<file path="config.mk">
export PLATFORM = asap7
export DESIGN_NAME = fetch_queue
export DESIGN_NICKNAME = d
export VERILOG_FILES = /design/src/rtl/fetch_queue.sv
export SDC_FILE = /design/constraint.sdc
export NUM_CORES = 1
export LEC_CHECK = 0
export ABC_AREA = 1
export BUFFER_PORTS_ARGS = -buffer_cell BUFx2_ASAP7_75t_R
export CORE_MARGIN = 1
export CORE_UTILIZATION = 58
export CORNER = TC
export DETAILED_ROUTE_END_ITERATION = 12
export PLACE_DENSITY = 0.94
export SYNTH_ARGS = -nofsm -noshare
export SYNTH_HDL_FRONTEND = slang
export SYNTH_SLANG_ARGS = --single-unit
</file>
<file path="constraint.sdc">
# times in ps, capacitances in fF
create_clock -name CLK -period 470 [get_ports CLK]
set_input_delay 23.5 -clock CLK [delete_from_list [all_inputs] [get_ports CLK]]
set_output_delay 23.5 -clock CLK [all_outputs]
set_load 1 [all_outputs]
</file>
<file path="src/rtl/fetch_queue.sv">
// Fetch stage: PC generator feeding a DEPTH-entry instruction prefetch queue.
// Optional perf counters (fetch_cnt, flush_cnt) under `FETCH_PERF_EN.
module fetch_queue #(
  parameter logic [31:0] PC_INIT = 32'h0,
  parameter int DEPTH = 4,
  parameter int CNT_W = $clog2(DEPTH+1)
)(
  input  logic             CLK,
  input  logic             RST,
  input  logic             ihit,
  input  logic [31:0]      imemload,
  output logic             imemREN,
  output logic [31:0]      imemaddr,
  input  logic             halt,
  input  logic             redirect,
  input  logic [1:0]       PCSrc,
  input  logic [31:0]      brPC,
  input  logic [15:0]      imm,
  input  logic [31:0]      jraddr,
  input  logic [31:0]      jPC,
  input  logic [25:0]      jaddr,
  output logic             deq_valid,
  input  logic             deq_ready,
  output logic [31:0]      instr,
  output logic [31:0]      pc,
  output logic [31:0]      npc,
  output logic [CNT_W-1:0] count
`ifdef FETCH_PERF_EN
  ,
  output logic [31:0]      fetch_cnt,
  output logic [31:0]      flush_cnt
`endif
);

  localparam int AW = $clog2(DEPTH);
  localparam logic [CNT_W-1:0] FULL = CNT_W'(DEPTH);

  logic [31:0]   fpc;
  logic [31:0]   target;
  logic [31:0]   br_off;
  logic [31:0]   iq [DEPTH];
  logic [31:0]   pq [DEPTH];
  logic [AW-1:0] head;
  logic [AW-1:0] tail;
  logic          push;
  logic          pop;
  logic          unused_jpc;

  assign unused_jpc = ^jPC[27:0];

  assign imemaddr  = fpc;
  assign imemREN   = ~RST & ~halt & ~redirect & (count < FULL);
  assign push      = imemREN & ihit;
  assign deq_valid = (count != '0);
  assign pop       = deq_valid & deq_ready & ~redirect;

  assign br_off = {{14{imm[15]}}, imm, 2'b00};

  always_comb begin
    target = brPC;
    unique case (PCSrc)
      2'd0: target = brPC;
      2'd1: target = jraddr;
      2'd2: target = {jPC[31:28], jaddr, 2'b00};
      2'd3: target = brPC + br_off;
    endcase
  end

  assign instr = deq_valid ? iq[head] : '0;
  assign pc    = deq_valid ? pq[head] : '0;
  assign npc   = deq_valid ? pq[head] + 32'd4 : '0;

  // Redirect wins over everything: any same-cycle push or pop is dropped.
  always_ff @(posedge CLK or posedge RST) begin
    if (RST) begin
      fpc   <= PC_INIT;
      head  <= '0;
      tail  <= '0;
      count <= '0;
    end else if (redirect) begin
      fpc   <= target;
      head  <= '0;
      tail  <= '0;
      count <= '0;
    end else begin
      if (push) begin
        fpc  <= fpc + 32'd4;
        tail <= tail + AW'(1);
      end
      if (pop)
        head <= head + AW'(1);
      unique case ({push, pop})
        2'b10:   count <= count + CNT_W'(1);
        2'b01:   count <= count - CNT_W'(1);
        default: count <= count;
      endcase
    end
  end

  always_ff @(posedge CLK) begin
    if (push) begin
      iq[tail] <= imemload;
      pq[tail] <= fpc;
    end
  end

`ifdef FETCH_PERF_EN
  logic [32:0] flush_sum;

  assign flush_sum = {1'b0, flush_cnt} + 33'(count);

  always_ff @(posedge CLK or posedge RST) begin
    if (RST) begin
      fetch_cnt <= '0;
      flush_cnt <= '0;
    end else begin
      if (push && fetch_cnt != '1)
        fetch_cnt <= fetch_cnt + 32'd1;
      if (redirect)
        flush_cnt <= flush_sum[32] ? '1 : flush_sum[31:0];
    end
  end
`endif

endmodule

</file>
### After elaboration in Yosys (flattened, before gate mapping)

Memories as Yosys holds them, arrays and structs flattened.
Cells that the tools add are included.

* register bits after elaboration: 39
* bits in writable memories: 256
* bits of input ports: 178
* output and inout bits: 133
* word-level logic and storage cells: 47
* memories: 2

Memory list
* iq: words 4, bits a word 32, read ports 1, clocked after Yosys merged registers in 0, write ports 1, RTL line 41 `logic [31:0] iq [DEPTH];`
* pq: words 4, bits a word 32, read ports 1, clocked after Yosys merged registers in 0, write ports 1, RTL line 42 `logic [31:0] pq [DEPTH];`

* add/sub/neg operators: 7
* $lt $le $gt $ge: 1
* equality and inequality tests: 5
* multiplexer cells: 14
* bitwise logic cells: 9
* reduce and logical (&&, ||, !) cells: 5

Operators with widths (count)
* two-way mux 32 bit: 5
* case mux 32 bit (4 select lines): 1
* adder 32 x 3 -> 32 bit (second input constant): 2
* adder 32 bit: 1
* two-way mux 2 bit: 4
* AND 1 bit: 6
* == test 2 bit (second input constant): 3
* case mux 3 bit (2 select lines): 1
* nonzero test 3 bit: 2
* adder 2 x 1 -> 2 bit (second input constant): 2
* == test 2 x 1 -> 1 bit (second input constant): 2
* nonzero test 2 bit: 2
* adder 3 x 1 -> 3 bit (second input constant): 1
* less-than comparator 3 bit (second input constant): 1
* two-way mux 3 bit: 1
* inverter 1 bit: 3
* subtractor 3 x 1 -> 3 bit (second input constant): 1
* zero test 2 bit: 1
* two-way mux 1 bit: 2

### Depth between registers and ports, before layout

Gate-level depths: netlist of the first run.

* depth after elaboration: 8
* mapped depth: 15
* mapped depth without buffers: 14

### Worst setup path before layout of the first run

OpenSTA, ideal clock, no wires.

* path kind: input -> register
* start point: input RST
* end point: register count[2]
* library setup time: 20.4 ps
* data arrival time: 436.9 ps
* data required time: 449.6 ps
* path slack: 12.7 ps
* stages on the path: 10
* path buffers: 1
* cell sequence: INVx1 > AND4x2 > AND2x2 > BUFx3 > NOR2x1 > AND2x2 > FAx1 > XOR2x2 > XOR2x2 > AO22x1

* longest elaborated chain between the ends: 8
* elaborated cells between the ends (all ways): 10
* those cells by class: 2 x eq/ne; 2 x mux; 5 x bitwise; 1 x reduce/logical

RTL lines
* from (decl): RTL line 9 `input logic RST,`
* inverter 1 bit (*): RTL line 52 `assign imemREN = ~RST & ~halt & ~redirect & (count < FULL);`
* AND 1 bit (*) (3 in a row): RTL line 52
* net imemREN: RTL line 12 `output logic imemREN,`
* AND 1 bit (*): RTL line 53 `assign push = imemREN & ihit;`
* == test 2 x 1 -> 1 bit or == test 2 bit (tied branches): RTL line 92 `unique case ({push, pop})`
* case mux 3 bit (2 select lines): RTL line 92
* two-way mux 3 bit: RTL line 80 `end else if (redirect) begin`
* to (signal assigned): RTL line 93 `2'b10: count <= count + CNT_W'(1);`
* to (signal assigned): RTL line 94 `2'b01: count <= count - CNT_W'(1);`
* to (signal assigned): RTL line 95 `default: count <= count;`
* to (decl): RTL line 27 `output logic [CNT_W-1:0] count`

The timed path passes the listed nets; every way through them passes the cells marked *.
A chain may end at the register's enable or synchronous reset.

### Final worst setup path of the first run

* start point: register head[0]
* end point: output npc[28]

* longest elaborated chain between the ends: 3

RTL lines
* from (decl): RTL line 43 `logic [AW-1:0] head;`
* from (signal assigned): RTL line 91 `head <= head + AW'(1);`
* memory read (4 x 32 bit)
* adder 32 x 3 -> 32 bit: RTL line 71 `assign npc = deq_valid ? pq[head] + 32'd4 : '0;`
* two-way mux 32 bit: RTL line 71
* to (decl): RTL line 26 `output logic [31:0] npc,`

No other way between the ends.

==> results.yml, run 1 <==
power:
  switching_share: 0.382
  p_comb_frac: 0.529
  clock_power_share: 0.158
  power.internal_uw: 2160
  p_seq_frac: 0.314
  p_sw_uw: 1330
  ir_worst_vdd_mv: 8.53
  p_per_area_nw_per_um2: 10900
  p_leak_uw: 0.274
place:
  portBuffers: 282
  gp_congestion: 0.575
  postPlaceCellArea_um2: 285
  place_hpwl_um: 4470
floorplanning:
  io-pin-count: 311
  coreArea_um2: 449
  floorplan.die_area_um2: 547
  chipWidth_um: 23.4
  die_y_um: 23.4
  rows: 78
  initial_utilization: 0.591
routing:
  drt-initial-drc-count: 462
  ant_nets: 0
  num_vias: 22800
  routed_via_density: 7.86
  remaining_drc_errors: 0
  wl_per_cell_um: 2.56
  drtPass1Iterations: 4
  wl_um: 7430
sta:
  setup_viol: 21
  fmax_ghz: 1.98
  worstMarginPinSlew_ps: 269
  fin_crit_sh: 1.07
  finalHoldViolCount: 0
  grt_setup_unrepaired: "true"
  drv_slew: 0
  fin_skew_ps: 10.1
  max_slew_margin: 0.159
  setup_ws_ps: -34.3
  fin_crit_ps: 504
yosys:
  synth_top_area_cell: "DFFHQNx1"
  yosysMostFrequentCell: "AO21x1"
  synth_top_cells_by_count: "AO21x1, NOR2x1, DFFHQNx1"
  ys_seq_elements: 295
  synth_flop_cell: "DFFHQNx1"
  yosysWarningCount: 1
  syn-cell-area_um2: 265
  synth_area_leaders: "DFFHQNx1, AO21x1, NOR2x1"
  async_reset_ff_frac: 0.132
  synth_cells: 2186
  synth.distinct_cells: 44
  ys_seq_area_frac: 0.337
  synth_top_area_share: 0.281
  avgSynthCellArea_um2: 0.121
job:
  drv_cap: 0
worst_setup_path:
  start_kind: "flop"
  crit_type: "flop to primary output"
  cp_cell_sequence: "BUFx6f > INVx5 > BUFx12f > BUFx12f > AO21x1 > AO21x1 > NAND2x1 > NAND2x1 > NOR2x1 > INVx2 > NOR2x2 > NAND2x1 > OA21x2 > AND2x2 > BUFx3"
  crit_path_end_kind: "primary output"
  critical_path.max_fanout: 25
  max_stage_delay_ps: 62
  path_buf_inv: 6
  critPathTopFamily: "buffers and inverters"
  crit_top_cell: "NAND2x1"
  required_ps: 447
  arrival_ps: 481
  slowest_stage: "DFFASRHQNx1"
final_layout:
  nets: 2916
  antenna_cells: 0
  final_core_util: 0.712
  fillers: 1616
  synthToLayoutAreaGrowth_pct: 20.5
  seqCellArea_um2: 89.4
  multi_input_area_um2: 159
  final_layout_size_suffix_gt1_frac: 0.347
  fin_area_um2: 320
grt:
  grt_pass1_vias: 21000
  grt_usage: 0.153
  grt_pass1_wl_um: 11100
  grt_overflow: 0
  grt_max_degree: 87
clock_tree:
  cts_tree: "built"
  cts_buffer_depth: 3
  cts-buffers-inserted: 17
  ctsRootBufferMaster: "BUFx8"
  htree_num_levels: 1
  clock-sinks: 295
  worstSkewPairLatency_ps: 89
  clkTransAtPathRegs_ps: 18
run_status:
  violations: "negative setup slack"
  status: "finished with violations"
min_path:
  hold_class: "input pin to flop"
[cell families after synthesis]
group | after synthesis | synth area share
flip-flops | 295 | 0.337
other | 1 | 0.000165
AO/OA/AOI/OAI | 873 | 0.330
XOR/XNOR | 52 | 0.0314
buffers and inverters | 305 | 0.0709
AND/OR/NAND/NOR | 658 | 0.229
adder cells (fa/ha/maj) | 2 | 0.00154
[worst min-delay path, delay by kind of cell]
family                 cells  cell delay [ps]
and+or+nand+nor            1               16
buffers and inverters      4               57
AOI/OAI and AO/OA          1                8
[cell type report]
class,instances,share of cell area
clock buffers,22,0.0184
inverters,169,0.0248
repair buffers,628,0.158
flip-flops and latches,295,0.280
multi-input cells,1585,0.496
repair inverters,1,0.000274
clock inverters,7,0.00306
well taps,156,0.0142
tie cells,39,0.00534
[state kept, by name (all words and copies together), names as in the netlist]
name and count:
imemaddr 32, head 2, count 3, pq 128, iq 128, tail 2
[power by group through the flow]
stage | Combinational, uW | Clock [uW] | Sequential [uW]
global route | 1900 | 563 | 1100
CTS | 1740 | 542 | 1090
detailed placement | 1560 | 0 | 1110
floorplan | 1210 | 0 | 1100
global placement | 1530 | 0 | 1110
finish | 1850 | 550 | 1100
[metrics by stage]
stage | hold slack [ps] | std cells | TNS, ps | power [uW] | setup slack (ps)
after floorplan | 31.7 | 2224 | 0 | 2310 | 12.7
after global placement | 50.9 | 2567 | 0 | 2640 | 36.4
after detailed placement | 52.4 | 2567 | 0 | 2670 | 27.5
after CTS | 0.131 | 2890 | -32.7 | 3370 | -9.39
after global routing | 1.39 | 2902 | -604 | 3560 | -41.5
final | 2.25 | 2902 | -390 | 3490 | -34.3
[layout by cell type, fill, tap and decap left out, types with 5 or more instances in the layout]
master       synthesis  layout
AND3x1              30      28
NAND2x1             96      87
XNOR2x2              5       5
OA21x2              67      67
INVx1              161     155
NOR2x2               7      14
NAND3x1             17      16
NOR2x1             363     356
OR2x2                8       8
AO221x1             10      10
AOI21x1            119     119
TIEHIx1              1      39
OR3x1               12      12
BUFx3               14      72
BUFx2              106     525
OAI21x1            105     105
AND4x1               5       5
BUFx12f              2       5
OAI22x1             18      18
NAND2x2              7      16
AO21x1             519     519
AND2x2             102     100
XOR2x2              47      47
INVx2                7      11
AOI22x1              7       7
AO22x1               8       8
OA22x2               7       7
DFFASRHQNx1         39      39
DFFHQNx1           256     256
BUFx16f              0      17
BUFx6f               6      19
[path summary, 6_finish.rpt]
path	startpoint	end	slack (ps)	cells past startpoint
min in group asynchronous	RST	imemaddr[27]$_DFFE_PP0P_	12	5
worst min register to register	imemaddr[2]$_DFFE_PP0P_	imemaddr[2]$_DFFE_PP0P_	63	1
max in group asynchronous	RST	head[0]$_DFFE_PP0P_	408	5
worst min-delay path	brPC[0]	imemaddr[0]$_DFFE_PP0P_	2	6
worst max-delay path	head[0]$_DFFE_PP0P_	npc[28]	-34	15
worst max register to register	count[2]$_DFFE_PP0P_	iq[1][3]$_DFFE_PP_	54	8
[per-layer routing]
metal	vias to the layer above	GRT usage	routed length, um
M6	0	0	0
M2	12000	0.331	2220
M5	0	0.0272	226
M7	-	0	0
M1	8349	-	-
M3	2235	0.340	3860
M4	223	0.0426	1120
[repair_timing]
action,4_1_cts,5_1_grt
gates cloned,8,1
hold endpoints to repair,201,0
gates resized for setup,50,26
setup buffers,32,12
hold buffers,254,0
pin swaps,33,23
setup endpoints to repair,23,21
No activity file was read; power rests on OpenSTA's default activity.
==> run 2, diff against run 1 <==
CELL_PAD_IN_SITES_DETAIL_PLACEMENT = 1   (was unset)
CELL_PAD_IN_SITES_GLOBAL_PLACEMENT = 2   (was unset)
CORE_MARGIN = 2   (was 1)
CORE_UTILIZATION = 37   (was 58)
==> results.yml, run 2 (synthesis results as in run 1) <==
routing:
  routed_via_density: 7.19
  drtPass1Iterations: 4
  wl_per_cell_um: 2.59
  remaining_drc_errors: 0
  wl_um: 7730
  num_vias: 21500
  ant_nets: 0
  drt-initial-drc-count: 305
grt:
  grt_pass1_wl_um: 11600
  grt_pass1_vias: 20800
  grt_usage: 0.0953
  grt_max_degree: 129
  grt_overflow: 0
min_path:
  hold_class: "input pin to flop"
job:
  drv_cap: 0
worst_setup_path:
  crit_top_cell: "NOR2x1"
  required_ps: 447
  critical_path.max_fanout: 17
  start_kind: "flop"
  cp_cell_sequence: "BUFx6f > BUFx6f > INVx6 > BUFx12f > NOR2x1 > OA22x2 > AND2x2 > INVx1 > NOR2x1 > INVx1 > NOR2x1 > NAND2x1 > OA21x2 > AND2x2 > BUFx2"
  arrival_ps: 472
  crit_path_end_kind: "primary output"
  max_stage_delay_ps: 62
  slowest_stage: "DFFASRHQNx1"
  crit_type: "flop to primary output"
place:
  postPlaceCellArea_um2: 288
  portBuffers: 282
  post-place-ws_ps: 25.6
  gp_congestion: 0.551
  place_hpwl_um: 5470
sta:
  tns_ps: -287
  worstMarginPinSlew_ps: 211
  fmax_ghz: 2.02
  fin_hold_ws_ps: 5.86
  fin_crit_sh: 1.05
  setup_viol: 21
  drv_slew: 0
  grt_setup_unrepaired: "true"
  max_slew_margin: 0.341
  setup_ws_ps: -25.8
  fin_skew_ps: 9.09
  fin_crit_ps: 496
  finalHoldViolCount: 0
clock_tree:
  ctsRootBufferMaster: "BUFx8"
  worstSkewPairLatency_ps: 92
  cts_tree: "built"
  cts_buffer_depth: 3
  cts-buffers-inserted: 19
  clock-sinks: 295
  clkTransAtPathRegs_ps: 20
  htree_num_levels: 1
floorplanning:
  die_y_um: 30.8
  initial_utilization: 0.376
  io-pin-count: 311
  rows: 98
  floorplan.die_area_um2: 947
  coreArea_um2: 706
  chipWidth_um: 30.8
final_layout:
  final_layout_size_suffix_gt1_frac: 0.344
  fillers: 4775
  seqCellArea_um2: 89.4
  multi_input_area_um2: 158
  synthToLayoutAreaGrowth_pct: 21.4
  layout_common_cells: "BUFx2, AO21x1, NOR2x1"
  fin_area_um2: 322
  nets: 2911
  final_common_cell: "BUFx2"
  antenna_cells: 0
run_status:
  violations: "negative setup slack"
  status: "finished with violations"
power:
  p_leak_uw: 0.273
  ir_worst_vdd_mv: 5.61
  p_per_area_nw_per_um2: 10900
  power_uw: 3500
## run 2: cell count changes in the layout (fill, tap and decap cells not counted), sizes merged
| cell | delta |
|---|---|
| BUF | -1 |
| INV | -1 |
## run 2: per-layer routing
metal  track usage  up-vias  share of wire  routed length [um]
M1               -     8341              -                   -
M2           0.220    11900           0.39                3050
M3           0.197     1064           0.48                3730
M4          0.0295      154          0.096                 744
M5          0.0151        4          0.028                 214
M6               0        0              0                   0
M7               0        -              0                   0
## run 2: metrics by stage
stage / utilization / std cells
after detailed placement: 0.407 / 2649
after floorplan: - / 2224
after global routing: 0.456 / 2990
after global placement: 0.407 / 2649
final: 0.456 / 2990
after CTS: 0.454 / 2981
## run 2: final cells by class
cell class,instances,share of cell area
flip-flops and latches,295,0.278
well taps,246,0.0223
multi-input cells,1585,0.490
repair inverters,2,0.000588
clock inverters,5,0.00308
clock buffers,29,0.0240
repair buffers,620,0.153
tie cells,39,0.00530
inverters,169,0.0239
## run 2: repair_timing
item,CTS,global route
resized for setup,40,13
hold buffers,265,0
pin swaps,27,17
setup buffers,26,9
cloned,7,0
endpoints found under the setup margin,23,21
hold endpoints to repair,201,0
## run 2: path summary, 6_finish.rpt
check | from | endpoint | slack (ps) | depth (start not counted)
max | head[0]$_DFFE_PP0P_ | npc[28] | -26 | 15
min | imemload[25] | iq[0][25]$_DFFE_PP_ | 6 | 5
max reg2reg | count[2]$_DFFE_PP0P_ | iq[1][5]$_DFFE_PP_ | 58 | 7
min reg2reg | imemaddr[2]$_DFFE_PP0P_ | imemaddr[2]$_DFFE_PP0P_ | 64 | 1
max in group asynchronous | RST | count[1]$_DFFE_PP0P_ | 402 | 5
min in group asynchronous | RST | imemaddr[30]$_DFFE_PP0P_ | 8 | 5
## run 2: critical path: cells and delay by family, from the launching register on
kind | cells | cell delay, ps
compound gates | 2 | 57
simple gates | 6 | 116
buf+inv | 7 | 137
flops | 1 | 62
## run 2: where the power goes
group	internal (uW)	switching (uW)
sequential	979	112
combinational	875	900
clock	354	284
==> run 3, diff against run 2 <==
CELL_PAD_IN_SITES_GLOBAL_PLACEMENT = 1   (was 2)
CORE_UTILIZATION = 46   (was 37)
PLACE_DENSITY = 0.95   (was 0.94)
==> results.yml, run 3 (synthesis results as in run 1) <==
place:
  post-place-ws_ps: 21.5
  postPlaceCellArea_um2: 286
  place_hpwl_um: 5350
  gp_congestion: 0.580
  portBuffers: 282
sta:
  setup_viol: 22
  max_slew_margin: 0.358
  worstMarginPinSlew_ps: 205
  finalHoldViolCount: 0
  drv_slew: 0
  fin_skew_ps: 9.06
  setup_ws_ps: -39.3
  grt_setup_unrepaired: "true"
  fin_crit_sh: 1.08
  fmax_ghz: 1.96
  fin_crit_ps: 509
  tns_ps: -579
floorplanning:
  die_y_um: 28.0
  rows: 88
  floorplan.die_area_um2: 785
  io-pin-count: 311
  coreArea_um2: 568
  initial_utilization: 0.467
  chipWidth_um: 28.0
routing:
  num_vias: 23000
  drt-initial-drc-count: 504
  wl_per_cell_um: 3.01
  ant_nets: 0
  routed_via_density: 7.84
  drtPass1Iterations: 4
  wl_um: 8830
  remaining_drc_errors: 0
final_layout:
  fin_area_um2: 322
  layout_common_cells: "AO21x1, BUFx2, NOR2x1"
  synthToLayoutAreaGrowth_pct: 21.5
  final_layout_size_suffix_gt1_frac: 0.348
  antenna_cells: 0
  nets: 2927
clock_tree:
  cts-buffers-inserted: 18
  cts_buffer_depth: 3
  ctsRootBufferMaster: "BUFx8"
  cts_tree: "built"
  clkTransAtPathRegs_ps: 20
  clock-sinks: 295
  worstSkewPairLatency_ps: 88
  htree_num_levels: 1
worst_setup_path:
  arrival_ps: 486
  required_ps: 447
  crit_path_end_kind: "primary output"
  crit_top_cell: "NAND2x2"
  start_kind: "flop"
  path_buf_inv: 5
  cp_cell_sequence: "BUFx6f > INVx8 > BUFx3 > OR2x2 > AOI22x1 > NAND2x2 > NOR2x2 > NAND3x2 > NOR3x2 > NAND2x2 > INVx3 > NAND2x2 > OA21x2 > BUFx3"
  critical_path.max_fanout: 9
  slowest_stage: "DFFASRHQNx1"
  max_stage_delay_ps: 63
  critPathTopFamily: "simple AND/OR/NAND/NOR gates"
  crit_type: "flop to primary output"
power:
  ir_worst_vdd_mv: 4.40
  p_per_area_nw_per_um2: 11100
  power_uw: 3580
  p_leak_uw: 0.278
grt:
  grt_overflow: 0
  grt_pass1_vias: 21700
  grt_pass1_wl_um: 12600
  grt_max_degree: 81
  grt_usage: 0.123
run_status:
  status: "finished with violations"
  violations: "negative setup slack"
job:
  drv_cap: 0
min_path:
  hold_class: "input pin to flop"
==> run 3: cell types whose count changed in the layout (fill, tap and decap cells not counted), sizes merged <==
cell	previous run	this run
BUF	649	662
CKINVDC	2	4
==> run 3: tightest hold or removal path, cell delays in order <==
cell	delay [ps]
BUFx2	16
AO221x1	26
BUFx2	21
NOR2x1	12
OAI22x1	9
==> run 3: repair_timing <==
| action | in CTS | in global routing |
|---|---|---|
| hold buffers | 257 | 1 |
| hold endpoints to repair | 201 | 2 |
| endpoints found under the setup margin | 23 | 22 |
| gates cloned | 6 | 3 |
| pin swaps | 24 | 39 |
| gates resized for setup | 49 | 20 |
| setup buffers | 26 | 29 |
==> run 3: area by class of cell <==
type                            instances  area, um2
Timing Repair inverter                  1     0.0583
Fill cell                            4130        246
Sequential cell                       295       89.4
Tap cell                              176       5.13
Inverter                              169       7.74
Tie cell                               39       1.71
Multi-Input combinational cell       1585        158
Clock buffer                           24       6.97
Timing Repair Buffer                  638       51.3
Clock inverter                          8       1.69
==> run 3: routing by layer <==
metal | routed length (um) | track usage
M4 | 1100 | 0.0363
M7 | 0 | 0
M3 | 4560 | 0.273
M5 | 268 | 0.0228
M6 | 0 | 0
M2 | 2910 | 0.261
==> run 3: path summary, 6_finish.rpt <==
kind                                    startpoint                       end  slack [ps]  cells after the start
min reg2reg                imemaddr[2]$_DFFE_PP0P_   imemaddr[2]$_DFFE_PP0P_          63                      1
max in group asynchronous                      RST       head[1]$_DFFE_PP0P_         404                      5
min in group asynchronous                      RST  imemaddr[25]$_DFFE_PP0P_          13                      5
max reg2reg                   count[2]$_DFFE_PP0P_       iq[3][13]$_DFFE_PP_          57                      7
min                                     jraddr[13]  imemaddr[13]$_DFFE_PP0P_           7                      5
max                            head[0]$_DFFE_PP0P_                   npc[24]         -39                     14
==> run 3: report_power, final <==
part           switching, uW  total [uW]  internal, uW
Combinational            963        1860           899
Sequential               119        1100           978
Clock                    295         622           327
Total                   1380        3580          2200
==> run 3: per-stage QoR <==
stage | util | instances | hold WS [ps]
2_1_floorplan | - | 2224 | 31.7
3_3_place_gp | 0.502 | 2582 | 51.2
6_report | 0.567 | 2935 | 7.04
4_1_cts | 0.559 | 2903 | 1.75
5_1_grt | 0.567 | 2935 | 3.30
3_5_place_dp | 0.502 | 2582 | 51.7
